<file path="src/rtl/mig_pkg.sv">
// Shared types and sizing helpers for the MIG truth-table sweeper.
// Node numbering: const0, then primary inputs, then gate outputs.
package mig_pkg;

  localparam int NW_MAX = 8;
  localparam int NODE_CONST0 = 0;
  localparam int NODE_X0 = 1;

  function automatic int node_g0(int n_inputs);
    return n_inputs + 1;
  endfunction

  function automatic int nw(int n_inputs, int n_gates);
    return $clog2(1 + n_inputs + n_gates);
  endfunction

  function automatic int gw(int n_gates);
    return (n_gates > 1) ? $clog2(n_gates) : 1;
  endfunction

  typedef struct packed {
    logic [NW_MAX-1:0] sel_a;
    logic [NW_MAX-1:0] sel_b;
    logic [NW_MAX-1:0] sel_c;
    logic [2:0]        inv;
  } gate_cfg_t;

  typedef enum logic [1:0] {
    ST_IDLE,
    ST_EVAL,
    ST_OUT
  } state_t;

endpackage

</file>
<file path="src/rtl/mig_gate_eval.sv">
// One majority gate: operand muxes over the nodes below it, complements, MAJ3.
// Only nodes visible on the port are selectable; anything else reads const0.
module mig_gate_eval
  import mig_pkg::*;
#(
  parameter int N_IN = 8
) (
  input  logic [N_IN-1:0] nodes,
  input  gate_cfg_t       cfg,
  output logic            y
);

  logic a;
  logic b;
  logic c;

  function automatic logic pick(
    input logic [N_IN-1:0]   v,
    input logic [NW_MAX-1:0] sel
  );
    logic r;
    r = 1'b0;
    for (int n = 0; n < N_IN; n++)
      if (sel == NW_MAX'(n)) r = v[n];
    return r;
  endfunction

  always_comb begin
    a = pick(nodes, cfg.sel_a) ^ cfg.inv[0];
    b = pick(nodes, cfg.sel_b) ^ cfg.inv[1];
    c = pick(nodes, cfg.sel_c) ^ cfg.inv[2];
    y = (a & b) | (a & c) | (b & c);
  end

endmodule

</file>
<file path="src/rtl/mig_tt_sweeper.sv">
// Programmable MIG evaluator: sweeps every minterm once per cycle and
// streams the resulting truth table in WORD_W-bit words over valid/ready.
module mig_tt_sweeper
  import mig_pkg::*;
#(
  parameter  int N_INPUTS = 7,
  parameter  int N_GATES  = 8,
  parameter  int WORD_W   = 32,
  localparam int NW       = nw(N_INPUTS, N_GATES),
  localparam int GW       = gw(N_GATES)
) (
  input  logic              clk,
  input  logic              rst,
  input  logic              cfg_we,
  input  logic [GW-1:0]     cfg_gate,
  input  logic [3*NW-1:0]   cfg_sel,
  input  logic [2:0]        cfg_inv,
  input  logic              out_we,
  input  logic [NW-1:0]     out_sel,
  input  logic              out_inv,
  input  logic              start,
  output logic              busy,
  output logic [WORD_W-1:0] tt_data,
  output logic              tt_valid,
  output logic              tt_last,
  input  logic              tt_ready,
  output logic              done
);

  localparam int NG0 = node_g0(N_INPUTS);
  localparam int NN  = NG0 + N_GATES;
  localparam int LW  = $clog2(WORD_W);
  localparam logic [N_INPUTS:0] MT_LAST =
    (N_INPUTS + 1)'((1 << N_INPUTS) - 1);

  state_t            state;
  state_t            state_nx;
  gate_cfg_t         cfg_q [N_GATES];
  logic [NW-1:0]     out_sel_q;
  logic              out_inv_q;
  logic [N_INPUTS:0] mt;
  logic [WORD_W-2:0] sh;
  logic              last_q;
  logic              done_q;
  logic [NG0-1:0]    base;
  logic [NN-1:0]     all_nodes;
  logic              f;
  logic              idle;
  logic              word_end;
  logic              sweep_end;
  logic              accept;

  assign idle      = (state == ST_IDLE);
  assign accept    = (state == ST_OUT) && tt_ready;
  assign word_end  = &mt[LW-1:0];
  assign sweep_end = (mt == MT_LAST);

  always_comb begin
    base = '0;
    base[NODE_CONST0] = 1'b0;
    base[NODE_X0 +: N_INPUTS] = mt[N_INPUTS-1:0];
  end

  // Each stage sees only the nodes below it, so the chain is acyclic.
  for (genvar g = 0; g < N_GATES; g++) begin : g_gate
    localparam int LIM = NG0 + g;
    logic [LIM-1:0] ins;
    logic [LIM:0]   nodes;
    logic           y;
    if (g == 0) begin : g_first
      assign ins = base;
    end else begin : g_next
      assign ins = g_gate[g-1].nodes;
    end
    mig_gate_eval #(
      .N_IN (LIM)
    ) u_gate (
      .nodes (ins),
      .cfg   (cfg_q[g]),
      .y     (y)
    );
    assign nodes = {y, ins};
  end

  assign all_nodes = g_gate[N_GATES-1].nodes;

  always_comb begin
    f = 1'b0;
    for (int n = 0; n < NN; n++)
      if (out_sel_q == NW'(n)) f = all_nodes[n];
    f = f ^ out_inv_q;
  end

  always_comb begin
    state_nx = state;
    unique case (state)
      ST_IDLE: if (start)    state_nx = ST_EVAL;
      ST_EVAL: if (word_end) state_nx = ST_OUT;
      ST_OUT:  if (tt_ready) state_nx = last_q ? ST_IDLE : ST_EVAL;
      default:               state_nx = ST_IDLE;
    endcase
  end

  always_ff @(posedge clk) begin
    if (rst) begin
      state     <= ST_IDLE;
      mt        <= '0;
      sh        <= '0;
      tt_data   <= '0;
      last_q    <= 1'b0;
      done_q    <= 1'b0;
      out_sel_q <= '0;
      out_inv_q <= 1'b0;
      for (int g = 0; g < N_GATES; g++)
        cfg_q[g] <= '0;
    end else begin
      state  <= state_nx;
      done_q <= accept && last_q;
      if (idle) begin
        for (int g = 0; g < N_GATES; g++)
          if (cfg_we && cfg_gate == GW'(g))
            cfg_q[g] <= '{
              sel_a: NW_MAX'(cfg_sel[0 +: NW]),
              sel_b: NW_MAX'(cfg_sel[NW +: NW]),
              sel_c: NW_MAX'(cfg_sel[2*NW +: NW]),
              inv:   cfg_inv
            };
        if (out_we) begin
          out_sel_q <= out_sel;
          out_inv_q <= out_inv;
        end
        if (start) mt <= '0;
      end
      if (state == ST_EVAL) begin
        mt <= mt + 1'b1;
        sh <= {f, sh[WORD_W-2:1]};
        if (word_end) begin
          tt_data <= {f, sh};
          last_q  <= sweep_end;
        end
      end
    end
  end

  assign busy     = !idle;
  assign tt_valid = (state == ST_OUT);
  assign tt_last  = tt_valid && last_q;
  assign done     = done_q;

endmodule

</file>
<file path="config.mk">
export PLATFORM = ihp-sg13g2
export DESIGN_NAME = mig_tt_sweeper
export DESIGN_NICKNAME = d
export VERILOG_FILES = /design/src/rtl/mig_pkg.sv /design/src/rtl/mig_gate_eval.sv /design/src/rtl/mig_tt_sweeper.sv
export SDC_FILE = /design/constraint.sdc
export NUM_CORES = 1
export LEC_CHECK = 0
export ABC_AREA = 1
export BUFFER_PORTS_ARGS = -buffer_cell sg13g2_buf_4
export CORE_MARGIN = 25
export CORE_UTILIZATION = 55
export CTS_CLUSTER_DIAMETER = 100
export DETAILED_ROUTE_END_ITERATION = 12
export PLACE_DENSITY = 0.84
export SYNTH_ARGS = -nofsm -noshare
export SYNTH_HDL_FRONTEND = slang
export SYNTH_SLANG_ARGS = --single-unit
</file>
<file path="constraint.sdc">
create_clock -name clk -period 11.72 [get_ports clk]
set_clock_uncertainty 0.15 [all_clocks]
set_input_delay 2.344 -clock clk [delete_from_list [all_inputs] [get_ports clk]]
set_output_delay 2.344 -clock clk [all_outputs]
set_load 0.005 [all_outputs]
</file>
<file path="ihp-sg13g2_excerpts/config.mk">
# Some lines of ihp-sg13g2/config.mk
# A value set with ?= is a default, which the design's own settings replace.
export DONT_USE_CELLS += \
sg13g2_lgcp_1 \
sg13g2_sighold \
sg13g2_slgcp_1 \
sg13g2_dfrbp_2
export MIN_ROUTING_LAYER    ?= Metal2
export MAX_ROUTING_LAYER    ?= Metal5
</file>
<file path="ihp-sg13g2_excerpts/tech.lef">
# Some lines of ihp-sg13g2/lef/sg13g2_tech.lef
LAYER Metal2
  TYPE ROUTING ;
  DIRECTION VERTICAL ;
  PITCH 0.48 ;
  WIDTH 0.20 ;
END Metal2
LAYER Metal3
  TYPE ROUTING ;
  DIRECTION HORIZONTAL ;
  PITCH 0.42 ;
  WIDTH 0.20 ;
END Metal3
LAYER Metal4
  TYPE ROUTING ;
  DIRECTION VERTICAL ;
  PITCH 0.48 ;
  WIDTH 0.20 ;
END Metal4
LAYER Metal5
  TYPE ROUTING ;
  DIRECTION HORIZONTAL ;
  PITCH 0.42 ;
  WIDTH 0.20 ;
END Metal5
# Some lines of ihp-sg13g2/lef/sg13g2_stdcell.lef
SITE CoreSite
  CLASS CORE ;
  SIZE 0.48 BY 3.78 ;
END CoreSite
</file>
<file path="ihp-sg13g2_excerpts/setRC.tcl">
# Some lines of ihp-sg13g2/setRC.tcl
# kohm/um and pF/um, for estimates until the routed wires are extracted.
set_layer_rc -layer Metal2 -resistance 2.53519E-03 -capacitance 1.69121E-04
set_layer_rc -layer Metal3 -resistance 1.54329E-03 -capacitance 1.82832E-04
set_layer_rc -layer Metal4 -resistance 6.31424E-04 -capacitance 1.66454E-04
set_layer_rc -layer Metal5 -resistance 6.84051E-04 -capacitance 8.57431E-05
set_wire_rc -signal -resistance 2.07259E-03 -capacitance 1.73072E-04
set_wire_rc -clock -resistance 2.48603E-03 -capacitance 1.44812E-04
</file>
<file path="ihp-sg13g2_excerpts/cells.lib">
/* An excerpt, not the whole library; the values are those that the flow read. It holds, for a
   selection of cell families, the type with the most total area after synthesis (run 1). It also
   covers part of the worst setup path after layout (run 1). Some of that path's arcs have their
   delay table, in full. Where several tables fit an arc's edges, the slowest sets its delay; tables
   that set no delay on this path are left out. Everything else is left out. */
/* ihp-sg13g2/lib/sg13g2_stdcell_typ_1p20V_25C.lib */
library (sg13g2_stdcell_typ_1p20V_25C) {
  delay_model : table_lookup;
  capacitive_load_unit (1,pf);
  leakage_power_unit : "1pW";
  time_unit : "1ns";
  voltage_unit : "1V";
  input_threshold_pct_fall : 50;
  input_threshold_pct_rise : 50;
  nom_temperature : 25;
  nom_voltage : 1.2;
  output_threshold_pct_fall : 50;
  output_threshold_pct_rise : 50;
  slew_lower_threshold_pct_fall : 20;
  slew_lower_threshold_pct_rise : 20;
  slew_upper_threshold_pct_fall : 80;
  slew_upper_threshold_pct_rise : 80;
  operating_conditions (sg13g2_stdcell_typ_1p20V_25C) {
    process : 1;
    temperature : 25;
    voltage : 1.2;
  }
  lu_table_template (TIMING_DELAY_7x7ds1) {
    variable_1 : input_net_transition;
    variable_2 : total_output_net_capacitance;
  }
  cell (sg13g2_dfrbpq_1) {
    area : 48.9888;
    cell_leakage_power : 510.516;
    pin (Q) {
      direction : "output";
      function : "IQ";
    }
    pin (CLK) {
      direction : "input";
      capacitance : 0.00276968;
      rise_capacitance : 0.00296935;
      fall_capacitance : 0.00253673;
    }
    pin (D) {
      direction : "input";
      capacitance : 0.00141962;
      rise_capacitance : 0.00140953;
      fall_capacitance : 0.00142972;
    }
    pin (RESET_B) {
      direction : "input";
      capacitance : 0.00508666;
      rise_capacitance : 0.00509659;
      fall_capacitance : 0.00507838;
    }
    ff (IQ,IQN) {
      clear : "RESET_B'";
      clocked_on : "CLK";
      next_state : "D";
    }
  }
  cell (sg13g2_nand2_1) {
    area : 7.2576;
    cell_leakage_power : 81.2456;
    pin (Y) {
      direction : "output";
      function : "!(A*B)";
      timing () {
        related_pin : "B";
        timing_sense : negative_unate;
        timing_type : combinational;
        cell_fall (TIMING_DELAY_7x7ds1) {
          index_1 ("0.0186, 0.0966, 0.174, 0.3294, 0.6408, 1.263, 2.5074");
          index_2 ("0.001, 0.0234, 0.039, 0.0648, 0.108, 0.18, 0.3");
          values ( \
            "0.0350609, 0.128175, 0.191859, 0.297118, 0.473446, 0.766725, 1.25585", \
            "0.0596944, 0.16506, 0.229528, 0.335047, 0.5114, 0.805367, 1.2942", \
            "0.0739712, 0.196359, 0.264002, 0.370969, 0.547623, 0.84148, 1.33094", \
            "0.0923331, 0.247586, 0.323694, 0.43819, 0.618674, 0.913244, 1.40263", \
            "0.116725, 0.327295, 0.421046, 0.55329, 0.750662, 1.05624, 1.54838", \
            "0.151386, 0.445147, 0.56843, 0.735453, 0.970356, 1.31214, 1.83084", \
            "0.202186, 0.606791, 0.781096, 1.00635, 1.30755, 1.72415, 2.31785" \
          );
        }
      }
    }
    pin (A) {
      direction : "input";
      capacitance : 0.00288593;
      rise_capacitance : 0.00292764;
      fall_capacitance : 0.00284422;
    }
    pin (B) {
      direction : "input";
      capacitance : 0.00297812;
      rise_capacitance : 0.00309603;
      fall_capacitance : 0.0028602;
    }
  }
  cell (sg13g2_o21ai_1) {
    area : 9.072;
    cell_leakage_power : 126.64;
    pin (Y) {
      direction : "output";
      function : "!((A1+A2)*B1)";
    }
    pin (A1) {
      direction : "input";
      capacitance : 0.00337155;
      rise_capacitance : 0.00346418;
      fall_capacitance : 0.00327892;
    }
    pin (A2) {
      direction : "input";
      capacitance : 0.0033406;
      rise_capacitance : 0.00352754;
      fall_capacitance : 0.00315366;
    }
    pin (B1) {
      direction : "input";
      capacitance : 0.00320963;
      rise_capacitance : 0.00329962;
      fall_capacitance : 0.00311964;
    }
  }
  cell (sg13g2_xnor2_1) {
    area : 14.5152;
    pin (Y) {
      direction : "output";
      function : "!(A^B)";
      timing () {
        related_pin : "B";
        timing_sense : positive_unate;
        timing_type : combinational;
        when : "A";
        cell_fall (TIMING_DELAY_7x7ds1) {
          index_1 ("0.0186, 0.0966, 0.174, 0.3294, 0.6408, 1.263, 2.5074");
          index_2 ("0.001, 0.0234, 0.039, 0.0648, 0.108, 0.18, 0.3");
          values ( \
            "0.0719399, 0.16319, 0.226812, 0.332832, 0.510714, 0.807499, 1.30246", \
            "0.103958, 0.197621, 0.261463, 0.36738, 0.544958, 0.841922, 1.3369", \
            "0.124748, 0.219568, 0.283388, 0.389361, 0.566959, 0.863857, 1.35867", \
            "0.154555, 0.252014, 0.315671, 0.421833, 0.598694, 0.895938, 1.39053", \
            "0.19492, 0.296388, 0.360298, 0.466335, 0.643191, 0.939194, 1.43381", \
            "0.244924, 0.354675, 0.419307, 0.524735, 0.701758, 0.997893, 1.49123", \
            "0.304219, 0.432399, 0.497355, 0.60497, 0.782212, 1.07803, 1.5721" \
          );
        }
      }
    }
    pin (A) {
      direction : "input";
      capacitance : 0.00562179;
      rise_capacitance : 0.00565498;
      fall_capacitance : 0.0055886;
    }
    pin (B) {
      direction : "input";
      capacitance : 0.00508831;
      rise_capacitance : 0.00510961;
      fall_capacitance : 0.00506701;
    }
  }
}
</file>
**Word level (Yosys, flattened, before mapping)**

Memory sizes are Yosys's and may differ from the RTL's.
Index checks and enable logic that the tools add are counted.

- Muxes and demuxes: 317
- Add/sub/neg operators: 1
- Reductions and logical operators: 21
- Bitwise operators: 73
- Equality and inequality tests: 280

Operators by type and width:

| operator | count |
|---|---|
| $eq A8 B3 Y1 const B | 96 |
| $eq A8 B4 Y1 const B | 84 |
| $eq A8 B2 Y1 const B | 48 |
| $mux W1 | 302 |
| $eq A8 B1 Y1 const B | 24 |
| $mux W15 | 8 |
| $eq A4 B4 Y1 const B | 8 |
| $xor A1 B1 Y1 | 25 |
| $and A1 B1 Y1 | 24 |
| $mux W8 | 3 |
| $or A1 B1 Y1 | 24 |
| $eq A4 B3 Y1 const B | 4 |
| $eq A3 B3 Y1 const B | 4 |
| $logic_and A1 B1 Y1 | 11 |
| $add A8 B1 Y8 const B | 1 |
| $eq A4 B2 Y1 const B | 2 |
| $eq A8 B7 Y1 const B | 1 |
| $eq A3 B2 Y1 const B | 2 |
| $mux W2 | 3 |
| $pmux W2 S3 | 1 |
| $reduce_and A6 Y1 | 1 |
| $reduce_and A5 Y1 | 1 |
| $eq A4 B1 Y1 const B | 1 |
| $ne A2 B2 Y1 const B | 2 |
| other kinds (10) | 12 |

- Memories kept: 1
- Output and inout bits: 36
- RAM bits: 120
- Bits of input ports: 29
- Word-level logic and storage cells: 701
- Bits in registers: 80

Memory list:

| name | words | bits a word | rd ports | clocked after Yosys merged registers in | wr ports | line | source |
|---|---|---|---|---|---|---|---|
| cfg_q | 8 | 15 | 8 | 0 | 8 | mig_tt_sweeper.sv:38 | `gate_cfg_t cfg_q [N_GATES];` |

**Depth between registers and ports, before layout**

Gate-level depths: netlist (run 1).
An unclocked memory read counts as a cell.

- Word-level depth: 50
- Gate-level depth with buffers: 68

**Modules after synthesis**

A second synthesis (run 1) with hierarchy kept.

- Cells, all modules: 1773
- Area, all modules: 23157.1 sq um

Modules (own cells, without submodules):

| module | cells an instance | seq. area each (sq um) | times used | area an instance (sq um) |
|---|---|---|---|---|
| mig_tt_sweeper | 843 | 9797.8 | 1 | 15201.0 |
| mig_gate_eval at g_gate[7].u_gate | 151 | 0.0 | 1 | 1246.5 |
| mig_gate_eval at g_gate[6].u_gate | 146 | 0.0 | 1 | 1183.0 |
| mig_gate_eval at g_gate[5].u_gate | 123 | 0.0 | 1 | 1074.1 |
| mig_gate_eval at g_gate[4].u_gate | 114 | 0.0 | 1 | 1032.4 |
| mig_gate_eval at g_gate[3].u_gate | 106 | 0.0 | 1 | 921.7 |
| mig_gate_eval at g_gate[1].u_gate | 108 | 0.0 | 1 | 903.6 |
| mig_gate_eval at g_gate[2].u_gate | 100 | 0.0 | 1 | 880.0 |
| mig_gate_eval at g_gate[0].u_gate | 82 | 0.0 | 1 | 714.8 |

**Least setup slack after synthesis (run 1)**

OpenSTA, ideal clock, no wires.

- Kind: reg2reg
- From: memory cfg_q[0][3] (netlist bit)
- To: register tt_data[31]
- Arrival: 3.599 ns
- Required time: 11.441 ns
- Stages on the path, launching flop included: 61
- Buffers on the path: 4
- Setup slack: 7.842 ns
- Path through: dfrbpq_1 buf_16 nand2_2 nor2b_1 nor2b_1 a21oi_2 nand2_1 nand2_1 nand2_2 or2_1 nand2_2 buf_8 nand2b_2 nand2_1 nand2_2 nand2_2 nand2b_2 nand2_2 [25 not listed] nand2_2 nand2_2 nand2_1 nand2_1 nand2_2 or2_1 nand2_2 nand2_2 nand2_2 nand2_1 nand2_2 nand2_1 nand2_2 nand2_2 nand2_1 nand2_2 nand2_2 a21oi_1

RTL lines:

| what | line | source |
|---|---|---|
| start: declaration | mig_tt_sweeper.sv:38 |  |
| end signal: assignment | mig_tt_sweeper.sv:138 | `tt_data <= {f, sh};` |
| end: declaration | mig_tt_sweeper.sv:23 | `output logic [WORD_W-1:0] tt_data,` |

**Worst setup path in the final report (run 1)**

- From: register mt[5]
- To: register tt_data[31]

- Longest elaborated chain between the ends: 43
- Elaborated cells on any way between the ends: 207
- Classes of those cells: mux: 142; bitwise: 65

Ends and longest elaborated chain:

| what | line | source |
|---|---|---|
| start: declaration | mig_tt_sweeper.sv:41 | `logic [N_INPUTS:0] mt;` |
| start signal: assignment | mig_tt_sweeper.sv:135 | `mt <= mt + 1'b1;` |
| $mux W1 (2 in series) | mig_gate_eval.sv:24 | `if (sel == NW_MAX'(n)) r = v[n];` |
| $xor A1 B1 Y1 (on tied branches) | mig_gate_eval.sv:29, mig_gate_eval.sv:30, mig_gate_eval.sv:31 |  |
| $and A1 B1 Y1 | mig_gate_eval.sv:32 | `y = (a & b) \| (a & c) \| (b & c);` |
| $or A1 B1 Y1 (2 in series) | mig_gate_eval.sv:32 |  |
| $mux W1 | mig_gate_eval.sv:24 |  |
| $xor A1 B1 Y1 (on tied branches) | mig_gate_eval.sv:29, mig_gate_eval.sv:30, mig_gate_eval.sv:31 |  |
| $and A1 B1 Y1 | mig_gate_eval.sv:32 |  |
| $or A1 B1 Y1 (2 in series) | mig_gate_eval.sv:32 |  |
| [22 not listed] | -- |  |
| $and A1 B1 Y1 | mig_gate_eval.sv:32 |  |
| $or A1 B1 Y1 (2 in series) | mig_gate_eval.sv:32 |  |
| $mux W1 | mig_gate_eval.sv:24 |  |
| $xor A1 B1 Y1 (on tied branches) | mig_gate_eval.sv:29, mig_gate_eval.sv:30, mig_gate_eval.sv:31 |  |
| $and A1 B1 Y1 | mig_gate_eval.sv:32 |  |
| $or A1 B1 Y1 (2 in series) | mig_gate_eval.sv:32 |  |
| $mux W1 (*) | mig_tt_sweeper.sv:90 | `if (out_sel_q == NW'(n)) f = all_nodes[n];` |
| $xor A1 B1 Y1 (*) | mig_tt_sweeper.sv:91 | `f = f ^ out_inv_q;` |

Mark *: on every way between the ends. The rest lies on a longest branch, timed or not.
A chain may end at the register's enable or synchronous reset.

**Use of the excerpt's cells after synthesis (run 1)**

Cells by type:

| library cell | count | area of all instances (sq um) |
|---|---|---|
| dfrbpq_1 | 200 | 9797.8 |
| o21ai_1 | 248 | 2249.9 |
| nand2_1 | 253 | 1836.2 |
| xnor2_1 | 3 | 43.5 |
| types not in the excerpt (28) | 895 | 7614.5 |
| total | 1599 | 21541.9 |

**Cell delays on the worst setup path of the routed design (run 1)**

With extracted wires. A load is pins plus wire; the timer also models wire resistance, so a delay can differ from the table's value at that load.

- Kind: reg2reg
- Clock arrival at the launching flip-flop: 0.3717 ns

Arcs:

| library cell | timing arc | edges | wire delay to the input (ns) | input transition (ns) | load (pF) | arc delay (ns) |
|---|---|---|---|---|---|---|
| dfrbpq_1 | CLK->Q | rise->rise | 0.0000 | 0.0291 | 0.0145 | 0.2006 |
| buf_1 | A->X | rise->rise | 0.0001 | 0.0671 | 0.0516 | 0.2140 |
| inv_2 | A->Y | rise->fall | 0.0007 | 0.2149 | 0.0084 | 0.0649 |
| nand2_1 | A->Y | fall->rise | 0.0001 | 0.0469 | 0.0053 | 0.0442 |
| nand3_1 | A->Y | rise->fall | 0.0000 | 0.0405 | 0.0077 | 0.0928 |
| nand3_1 | B->Y | fall->rise | 0.0001 | 0.0896 | 0.0051 | 0.0687 |
| nand2_1 | A->Y | rise->fall | 0.0000 | 0.0500 | 0.0058 | 0.0609 |
| xnor2_1 | B->Y | fall->fall | 0.0000 | 0.0484 | 0.0061 | 0.1050 |
| nand2_2 | B->Y | fall->rise | 0.0000 | 0.0570 | 0.0066 | 0.0457 |
| nand2_2 | A->Y | rise->fall | 0.0001 | 0.0335 | 0.0525 | 0.1480 |
| nand2_1 | A->Y | fall->rise | 0.0008 | 0.1622 | 0.0092 | 0.0910 |
| nand3_1 | A->Y | rise->fall | 0.0001 | 0.0710 | 0.0041 | 0.0812 |
| [35 not listed] | -- | -- | -- | -- | -- | -- |
| nand2_2 | B->Y | fall->rise | 0.0002 | 0.0463 | 0.0218 | 0.0660 |
| nand2_2 | A->Y | rise->fall | 0.0001 | 0.0595 | 0.0135 | 0.0692 |
| nand2_2 | A->Y | fall->rise | 0.0001 | 0.0751 | 0.0087 | 0.0479 |
| nand2_1 | A->Y | rise->fall | 0.0000 | 0.0521 | 0.0069 | 0.0667 |
| nand2_2 | A->Y | fall->rise | 0.0001 | 0.0545 | 0.0036 | 0.0334 |
| nand2_1 | B->Y | rise->fall | 0.0000 | 0.0347 | 0.0062 | 0.0626 |
| nand2_2 | A->Y | fall->rise | 0.0001 | 0.0494 | 0.0065 | 0.0369 |
| nand2_2 | B->Y | rise->fall | 0.0000 | 0.0333 | 0.0074 | 0.0522 |
| nand2_1 | A->Y | fall->rise | 0.0001 | 0.0461 | 0.0068 | 0.0486 |
| nand2_2 | A->Y | rise->fall | 0.0000 | 0.0497 | 0.0075 | 0.0514 |
| nand2_2 | A->Y | fall->rise | 0.0001 | 0.0388 | 0.0145 | 0.0466 |
| a21oi_1 | A1->Y | rise->fall | 0.0001 | 0.0513 | 0.0056 | 0.0722 |

- Arrival: 5.2064 ns
- Required time: 11.8064 ns
- Setup slack: 6.5999 ns

==> results of run 1 <==
## layout make-up
class / instances / area [um^2]
multi-input cells: 1086 / 9590
tie cells: 200 / 1450
clock buffers: 49 / 1500
clock inverters: 8 / 43.5
fillers: 1903 / 12800
inverters: 217 / 1240
flip-flops and latches: 200 / 9800
repair buffers: 155 / 1590
## metal layers
metal,GRT usage [%],vias to the layer above
Metal1,-,5880
Metal2,24.8,5237
Metal3,15.6,579
Metal4,1.39,25
Metal5,0.00560,-
## power groups by stage
| stage | sequential (mW) | combinational [mW] | clock [mW] |
|---|---|---|---|
| floorplan | 0.972 | 0.0654 | 0 |
| global placement | 0.978 | 0.0863 | 0 |
| detailed placement | 0.979 | 0.0891 | 0 |
| CTS | 0.971 | 0.0901 | 0.626 |
| global route | 0.973 | 0.104 | 0.655 |
| finish | 0.971 | 0.0928 | 0.624 |
## worst min-delay path, stage by stage (launching register included)
cell,delay [ns]
dfrbpq_1,0.17
inv_1,0.03
a21oi_1,0.05
## worst paths after layout
check / start / to / slack [ns] / depth (start not counted)
max: mt[5] / tt_data[31] / 6.60 / 58
min: tt_data[2] / tt_data[2] / 0.14 / 2
max reg2reg: mt[5] / tt_data[31] / 6.60 / 58
min reg2reg: tt_data[2] / tt_data[2] / 0.14 / 2
## state kept, by name (all words and copies together) (netlist names)
register and flops:
cfg_q 120, mt 8, state 2, done 1, tt_data 32, sh 31, out_sel_q 4, last_q 1
out_inv_q 1
## logic make-up after synthesis
kind of cell,count (synthesis)
buffers and inverters,312
DFF,200
other,1
and+or+nand+nor,672
xor gates and xnor gates,5
AOI/OAI and AO/OA,409
## per-stage QoR
step	power, mW	worst slack, ns	std cells	hold WS, ns
5_1_grt	1.73	6.15	1915	0.151
2_1_floorplan	1.04	7.84	1798	0.118
3_5_place_dp	1.07	6.80	1858	0.130
6_report	1.69	6.60	1915	0.139
3_3_place_gp	1.06	7.05	1858	0.129
4_1_cts	1.69	6.71	1915	0.141
## cells in the final DEF, fill, tap and decap left out, types with 4 or more instances in the layout
cell type / netlist / layout
nand3_1: 177 / 177
nor4_1: 9 / 9
nand2b_1: 12 / 12
a21oi_1: 136 / 136
o21ai_1: 248 / 248
inv_1: 208 / 216
nand2b_2: 6 / 6
a221oi_1: 5 / 5
nor2b_1: 14 / 14
nand3b_1: 7 / 7
or2_1: 6 / 6
nand4_1: 33 / 33
buf_16: 2 / 16
nand2_1: 253 / 253
tiehi: 1 / 200
inv_4: 4 / 4
a21o_1: 4 / 4
nor2_1: 73 / 73
a22oi_1: 13 / 13
buf_8: 8 / 33
nor3_1: 36 / 36
dfrbpq_1: 200 / 200
buf_1: 84 / 91
nand2_2: 44 / 44
buf_4: 0 / 64
==> flow_summary.json, run 1 <==
{
  "io_pins": 65,
  "core_area_um2": 38000,
  "fin_setup_tns_ns": 0,
  "ctsHoldBuffers": 0,
  "rsz0062_at_grt": "no",
  "cts_buffers": 49,
  "synthCells": 1599,
  "timing.critical_path.buf_inv": 6,
  "initial_core_util_pct": 56.6,
  "via_count": 11700,
  "violations": "max-fanout violations",
  "avgSynthCellArea_um2": 13.5,
  "power.density_nw_per_um2": 66.9,
  "hold_class": "flip-flop to flip-flop",
  "track_usage_pct": 10.2,
  "grt_pass1_vias": 11200,
  "ys_top_cells_by_count": "nand2_1, o21ai_1, inv_1",
  "drt_iter0_markers": 906,
  "seq_area_frac_synth_pct": 45.5,
  "antenna_found_initial": 0,
  "clk_pin_slew_ns": 0.03,
  "critPathRequiredTime_ns": 11.81,
  "gp_congestion": 0.513,
  "insertion_delay_ns": 0.38,
  "yosys_warnings": 1,
  "place_area_um2": 23700,
  "setup_viol": 0,
  "grt-ovfl-total": 0,
  "synthToLayoutAreaGrowth_pct": 17.1,
  "post-route-period-util_pct": 43.7,
  "leakage_nw": 940,
  "synth_comb_area_leader": "simple AND/OR/NAND/NOR gates",
  "wl_metal2_um": 22600,
  "end_kind": "flip-flop",
  "p_sw_share_pct": 17.6,
  "dpl.hpwl_um": 35300,
  "port_buffers": 64,
  "highest_layer": "Metal5",
  "grt_pass1_wl_um": 74200,
  "wl_metal4_um": 4210,
  "synth-xor-area-share_pct": 0.337,
  "grt_max_degree": 17,
  "relSlewSlack_pct": 80.0,
  "critPathKind": "flip-flop to flip-flop",
  "drv_cap": 0,
  "stdcell_area_um2": 25200,
  "cts_resized": 0,
  "rows": 51,
  "nWellTaps": 0,
  "intPower_mw": 1.39,
  "die_h_um": 248,
  "metal3_length_um": 20200,
  "cts.sinks": 200,
  "cp_data_arrival_time_ns": 5.21,
  "peakVddDrop_v": 0.00169,
  "clockPowerShare_pct": 36.9,
  "synth.largest_area_cell": "dfrbpq_1",
  "cp-start-kind": "flip-flop",
  "synth_compound_area_share_pct": 17.6,
  "synth_simple_gate_area_share_pct": 26.6,
  "synth_top_flop_cell": "dfrbpq_1",
  "ant_nets": 0,
  "nNetsFinal": 1938,
  "syn_area_um2": 21500,
  "drv_fanout": 1,
  "power_frac_seq_pct": 57.5,
  "max_stage_delay_ns": 0.24,
  "status": "complete, but fails checks",
  "postCtsSetupBuffers": 0,
  "root_buffer": "buf_8",
  "post-route-util_pct": 66.3,
  "power_switching_mw": 0.298,
  "dieWidth_um": 248,
  "synth_area_leaders": "dfrbpq_1, o21ai_1, nand2_1",
  "h-tree-depth": 5,
  "synthMuxAreaShare_pct": 0,
  "worstMarginPinSlew_ns": 0.502,
  "synth_top_cell_area_share_pct": 45.5,
  "firstDrtPassIters": 5,
  "critical_path.top_delay_family": "simple AND/OR/NAND/NOR gates",
  "crit_slowest_cell": "buf_1",
  "final_max_slew_viol_count": 0,
  "vias_per_cell": 6.12,
  "fmax_mhz": 195,
  "crit_fanout": 8,
  "cts_buffer_depth": 3,
  "finalWirelength_um": 47300,
  "crit_path_frequent_cell": "nand2_2",
  "drc": 0,
  "drive_gt1_share_pct": 9.19,
  "antenna_cells": 0,
  "ys_types": 32,
  "synth.most_common_cell": "nand2_1",
  "synth-seq-cells": 200,
  "die_area_um2": 61500,
  "combPwrFrac_pct": 5.5,
  "finalHoldViolCount": 0,
  "cts_tree": "done",
  "drt-wirelength-per-cell_um": 24.7,
  "fin_crit_ns": 5.12
}
Power figures use the tool's default switching activity.
==> run 2: changes to the inputs <==
ABC_AREA = 0   (was 1)
PLACE_DENSITY = 0.87   (was 0.84)
clock period = 4.2 ns   (was 11.72 ns; I/O delays follow)
==> run 2 against run 1 <==
- the flow finishes with violations (max-fanout violations, negative setup slack)
- non-clock buffer count up 136
- synthesized cell count down 7.8%
- cell count down 2.9%
- global-route usage about the same
- combinational power up 130%
- total power rose to 2.7 times the previous value
- clock power rose to 2.8 times the previous value
- maximum frequency down 0.22%
- worst setup slack worse by 7.5 ns
- design area up 6.7%
- core utilization up 0.33 points
- first-iteration DRC count up 11%
- critical endpoint unchanged
- largest cell class is now multi-input gates
- largest power group unchanged
==> flow_summary.json, run 2 <==
{
  "gp_congestion": 0.514,
  "antenna_found_initial": 0,
  "crit_fanout": 5,
  "critPathRequiredTime_ns": 4.30,
  "status": "complete, but fails checks",
  "crit_path_frequent_cell": "o21ai_1",
  "post-route-period-util_pct": 122,
  "ys_top_cells_by_count": "nand2_1, dfrbpq_1, buf_1",
  "power.density_nw_per_um2": 170,
  "cp-start-kind": "flip-flop",
  "dpl.hpwl_um": 36400,
  "synth-seq-cells": 200,
  "seq_area_frac_synth_pct": 43.6,
  "drt_iter0_markers": 1003,
  "antenna_cells": 0,
  "initial_core_util_pct": 55.6,
  "grt_max_degree": 17,
  "synth_area_leaders": "dfrbpq_1, nand2_1, mux2_1",
  "via_count": 11800,
  "setup_viol": 2,
  "root_buffer": "buf_8",
  "drt-wirelength-per-cell_um": 27.1,
  "cts_tree": "done",
  "crit_slowest_cell": "and4_2",
  "synth_top_flop_cell": "dfrbpq_1",
  "yosys_warnings": 1,
  "dieWidth_um": 252,
  "synthToLayoutAreaGrowth_pct": 19.8,
  "cts.sinks": 200,
  "stdcell_area_um2": 26900,
  "ctsHoldBuffers": 0,
  "drive_gt1_share_pct": 8.50,
  "hold_class": "flip-flop to flip-flop",
  "nWellTaps": 0,
  "worstMarginPinSlew_ns": 0.620,
  "die_area_um2": 63600,
  "end_kind": "flip-flop",
  "synth.largest_area_cell": "dfrbpq_1",
  "ys_types": 35,
  "firstDrtPassIters": 5,
  "top_regs": "cfg_q: 120 flops, tt_data: 32 flops, sh: 31 flops",
  "critPathKind": "flip-flop to flip-flop",
  "grt_pass1_wl_um": 78100,
  "core_area_um2": 40400,
  "drv_fanout": 1,
  "ff2ff_setup_slack_ns": -0.93,
  "largest_reg_flops": 120,
  "insertion_delay_ns": 0.38,
  "rows": 53,
  "drc": 0,
  "layout_commonest_cell": "nand2_1",
  "clockPowerShare_pct": 38.0,
  "avgSynthCellArea_um2": 15.2,
  "p_sw_share_pct": 16.4,
  "h-tree-depth": 5,
  "grt-ovfl-total": 0,
  "intPower_mw": 3.83,
  "track_usage_pct": 10.2,
  "largest-register": "cfg_q",
  "leakage_nw": 1000,
  "rsz0062_at_grt": "yes",
  "relSlewSlack_pct": 75.3,
  "synth_top_cell_area_share_pct": 43.6,
  "final_cell_mix": "nand2_1, buf_1, tiehi",
  "synthCells": 1474,
  "drv_cap": 0,
  "fin_crit_ns": 5.13,
  "cts_buffers": 49,
  "finalWirelength_um": 50400,
  "regArea_um2": 9820,
  "fmax_mhz": 195,
  "grt_pass1_vias": 11200,
  "place_area_um2": 25100,
  "max_stage_delay_ns": 0.23,
  "peakVddDrop_v": 0.00454,
  "io_pins": 65,
  "fin_setup_tns_ns": -1.85,
  "ant_nets": 0,
  "power_switching_mw": 0.753,
  "port_buffers": 64,
  "vias_per_cell": 6.35,
  "die_h_um": 252,
  "power_frac_seq_pct": 57.4,
  "syn_area_um2": 22500,
  "synth.most_common_cell": "nand2_1",
  "combPwrFrac_pct": 4.6,
  "violations": "max-fanout violations, negative setup slack",
  "multi_input_area_um2": 11300,
  "finalHoldViolCount": 0,
  "clk_pin_slew_ns": 0.03,
  "cts_buffer_depth": 3,
  "final_max_slew_viol_count": 0,
  "nNetsFinal": 1882,
  "cp_data_arrival_time_ns": 5.23,
  "n_fill_cell": 1914,
  "fin_ws_ns": -0.931
}
-- run 2: changes by cell type in the layout (fill, tap and decap cells not counted), moves of 19 or more --
cell      change
o21ai_1     -157
mux2_1       +92
a221oi_1     +20
inv_1       -177
buf_1       +119
nand3_1     -156
and2_1       +23
nand4_1      -23
a22oi_1      +19
mux4_1       +24
nand2b_1     +43
nand2_2      -42
nor2b_1      +74
-- run 2: critical path, delay by kind of cell, from the launching register on --
family	cells	cell delay, ns
buf+inv	6	0.63
flops	1	0.19
xor+xnor	2	0.36
simple gates	8	0.98
compound gates	16	2.29
mux	2	0.39
-- run 2: logic make-up (layout without fill, tap and decap cells) --
kind of cell | after synthesis | count (layout) | synth area share [%]
flip-flops | 200 | 200 | 43.6
multiplexers | 116 | 116 | 11.5
other | 1 | 200 | 0.0323
AO/OA/AOI/OAI | 309 | 309 | 13.6
XOR/XNOR | 14 | 14 | 0.904
buffers and inverters | 193 | 379 | 6.28
AND/OR/NAND/NOR | 641 | 641 | 24.0
-- run 2: routing by layer --
| layer | track usage [%] | routed length [um] | vias to the layer above |
|---|---|---|---|
| Metal5 | 0 | 109 | - |
| Metal4 | 1.05 | 4370 | 14 |
| Metal3 | 14.7 | 20300 | 628 |
| Metal2 | 26.2 | 25600 | 5397 |
| Metal1 | - | - | 5772 |
-- run 2: area by class of cell --
class                      instances  area share [%]
clock buffer                      49            5.59
clock inverter                     8           0.162
inverter                          31           0.627
multi-input combinational       1080            42.1
sequential                       200            36.5
tie                              200            5.39
timing repair buffer             291            9.70
-- run 2: power by group through the flow --
stage / Clock, mW / Combinational (mW) / Sequential, mW
after global placement: 0 / 0.194 / 2.65
after detailed placement: 0 / 0.199 / 2.65
after global routing: 1.82 / 0.231 / 2.63
final: 1.74 / 0.212 / 2.63
after floorplan: 0 / 0.145 / 2.64
after CTS: 1.74 / 0.204 / 2.63
-- run 2: final timing paths --
check	endpoint	from	cells after the start
max reg2reg	tt_data[31]	cfg_q[0][4]	34
max	tt_data[31]	cfg_q[0][4]	34
min reg2reg	tt_data[9]	tt_data[9]	2
min	tt_data[9]	tt_data[9]	2
-- run 2: timing repair --
item,4_1_cts,5_1_grt
endpoints found under the setup margin,2,2
pin swaps,29,36
setup buffers,10,10
endpoints found under the hold margin,0,0
resized for setup,14,10
-- run 2: metrics by stage --
| step | setup slack, ns | power [mW] | cells | utilization (%) | hold WS (ns) |
|---|---|---|---|---|---|
| finish | -0.931 | 4.58 | 1859 | 66.7 | 0.149 |
| CTS | -0.743 | 4.57 | 1849 | 66.4 | 0.151 |
| floorplan | -0.447 | 2.78 | 1673 | - | 0.123 |
| global route | -1.26 | 4.68 | 1859 | 66.7 | 0.160 |
| detailed placement | -0.833 | 2.85 | 1782 | 62.3 | 0.143 |
| global placement | -0.580 | 2.84 | 1782 | 62.3 | 0.132 |
==> run 3: changes to the inputs <==
PLACE_DENSITY = 0.78   (was 0.87)
==> run 3 against run 2 <==
- the run still ends with max-fanout violations, negative setup slack unresolved
- register-to-register slack gained 0.07 ns
- combinational power down 2%
- via count decreased by 4.2%
- maximum frequency rose by 1.5%
- die area stayed put
- global-route usage fell by 0.37 points
- total power about the same
- first-iteration DRC count decreased by 28%
- non-clock buffer count is 1 higher
- hold slack improved by 0.00095 ns
- sequential cell count unchanged
- critical path depth decreased by 1
==> flow_summary.json, run 3 (same netlist as run 2, synthesis figures left out) <==
{
  "gp_congestion": 0.509,
  "top_regs": "cfg_q: 120 flops, tt_data: 32 flops, sh: 31 flops",
  "violations": "max-fanout violations, negative setup slack",
  "crit_path_frequent_cell": "a221oi_1",
  "cts_tree": "done",
  "clk_pin_slew_ns": 0.03,
  "largest_reg_flops": 120,
  "wl_metal4_um": 2590,
  "leakage_nw": 978,
  "worstMarginPinSlew_ns": 0.670,
  "die_area_um2": 63600,
  "initial_core_util_pct": 55.6,
  "ant_nets": 0,
  "core_area_um2": 40400,
  "drt_iter0_markers": 721,
  "dpl.hpwl_um": 35600,
  "firstDrtPassIters": 5,
  "largest-register": "cfg_q",
  "end_kind": "flip-flop",
  "placedCellCount": 1792,
  "peakVddDrop_v": 0.00252,
  "status": "complete, but fails checks",
  "grt_pass1_vias": 11100,
  "highest_layer": "Metal5",
  "h-tree-depth": 5,
  "post-route-util_pct": 66.6,
  "drive_gt1_share_pct": 8.01,
  "critPathKind": "flip-flop to flip-flop",
  "cp-start-kind": "flip-flop",
  "die_h_um": 252,
  "finalHoldViolCount": 0,
  "hold_class": "flip-flop to flip-flop",
  "ff2ff_setup_slack_ns": -0.86,
  "cts_buffer_depth": 3,
  "fmax_mhz": 198,
  "p_total_mw": 4.58,
  "fin_ws_ns": -0.857,
  "drv_cap": 0,
  "synthToLayoutAreaGrowth_pct": 19.7,
  "critPathRequiredTime_ns": 4.30,
  "crit_fanout": 4,
  "ctsHoldBuffers": 0,
  "worst_hold_slack_ns": 0.150,
  "grt_max_degree": 17,
  "fin_setup_tns_ns": -1.70,
  "max_stage_delay_ns": 0.25,
  "final_cell_mix": "nand2_1, buf_1, tiehi",
  "dieWidth_um": 252,
  "rsz0062_at_grt": "yes",
  "regArea_um2": 9800,
  "n_fill_cell": 2020,
  "antenna_found_initial": 0,
  "insertion_delay_ns": 0.37,
  "wl_metal2_um": 25300,
  "crit_slowest_cell": "xor2_1",
  "cts.sinks": 200,
  "grt-ovfl-total": 0,
  "track_usage_pct": 9.81,
  "fin_crit_ns": 5.06,
  "post-route-period-util_pct": 120,
  "via_count": 11300,
  "final_max_slew_viol_count": 0,
  "nWellTaps": 0,
  "grt_pass1_wl_um": 75100,
  "finalWirelength_um": 48200,
  "metal3_length_um": 20300,
  "drv_fanout": 1,
  "vias_per_cell": 6.08,
  "cts_buffers": 49,
  "layout_commonest_cell": "nand2_1",
  "antenna_cells": 0,
  "final_cells": 1860,
  "multi_input_area_um2": 11300,
  "cp_data_arrival_time_ns": 5.16,
  "relSlewSlack_pct": 73.3,
  "nNetsFinal": 1883,
  "root_buffer": "buf_8",
  "io_pins": 65,
  "power.density_nw_per_um2": 170,
  "rows": 53,
  "setup_viol": 2,
  "drc": 0,
  "port_buffers": 64,
  "drt-wirelength-per-cell_um": 25.9
}
run 3: cell count changes in the layout (fill, tap and decap cells not counted), moves of 2 or more:
cell,before,now
nor3_1,31,33
nor3_2,5,3
dfrbpq_1,189,198
buf_1,210,207
buf_2,16,19
dfrbpq_2,11,2
run 3: worst paths after layout:
path / depth (start not counted) / endpoint / from
worst min-delay path: 2 / tt_data[7] / tt_data[7]
worst max register to register: 33 / tt_data[31] / cfg_q[0][4]
worst max-delay path: 33 / tt_data[31] / cfg_q[0][4]
worst min register to register: 2 / tt_data[7] / tt_data[7]
run 3: critical path: cells and delay by family, from the launching register on:
| kind | cells | cell delay, ns |
|---|---|---|
| flip-flops | 1 | 0.20 |
| AO/OA/AOI/OAI | 15 | 2.20 |
| AND/OR/NAND/NOR | 10 | 1.24 |
| buffers and inverters | 5 | 0.57 |
| XOR/XNOR | 2 | 0.38 |
| multiplexers | 1 | 0.16 |
run 3: what timing repair did:
| action | 4_1_cts | 5_1_grt |
|---|---|---|
| pin swaps | 34 | 9 |
| resized for setup | 8 | 0 |
| endpoints found under the setup margin | 2 | 2 |
| setup buffers | 7 | 4 |
run 3: report_power, final:
part,switching [mW],total [mW],internal (mW)
Clock,0.607,1.74,1.14
Combinational,0.126,0.208,0.0817
Sequential,0.0192,2.63,2.61
run 3: cell type report:
cell class	count	area share, %
tie	200	5.39
inverter	31	0.627
clock buffer	49	5.59
timing repair buffer	292	9.78
multi-input combinational	1080	42.0
sequential	200	36.4
clock inverter	8	0.162
run 3: metal layers:
layer	track usage, %	vias up
Metal5	0	-
Metal4	0.360	2
Metal3	14.9	388
Metal2	25.1	5150
Metal1	-	5774
run 3: through the flow:
stage	setup WS, ns	cell area [um^2]
after global placement	-0.551	25200
after floorplan	-0.447	23900
after CTS	-0.692	26900
final	-0.857	26900
after detailed placement	-0.742	25200
after global routing	-1.13	26900
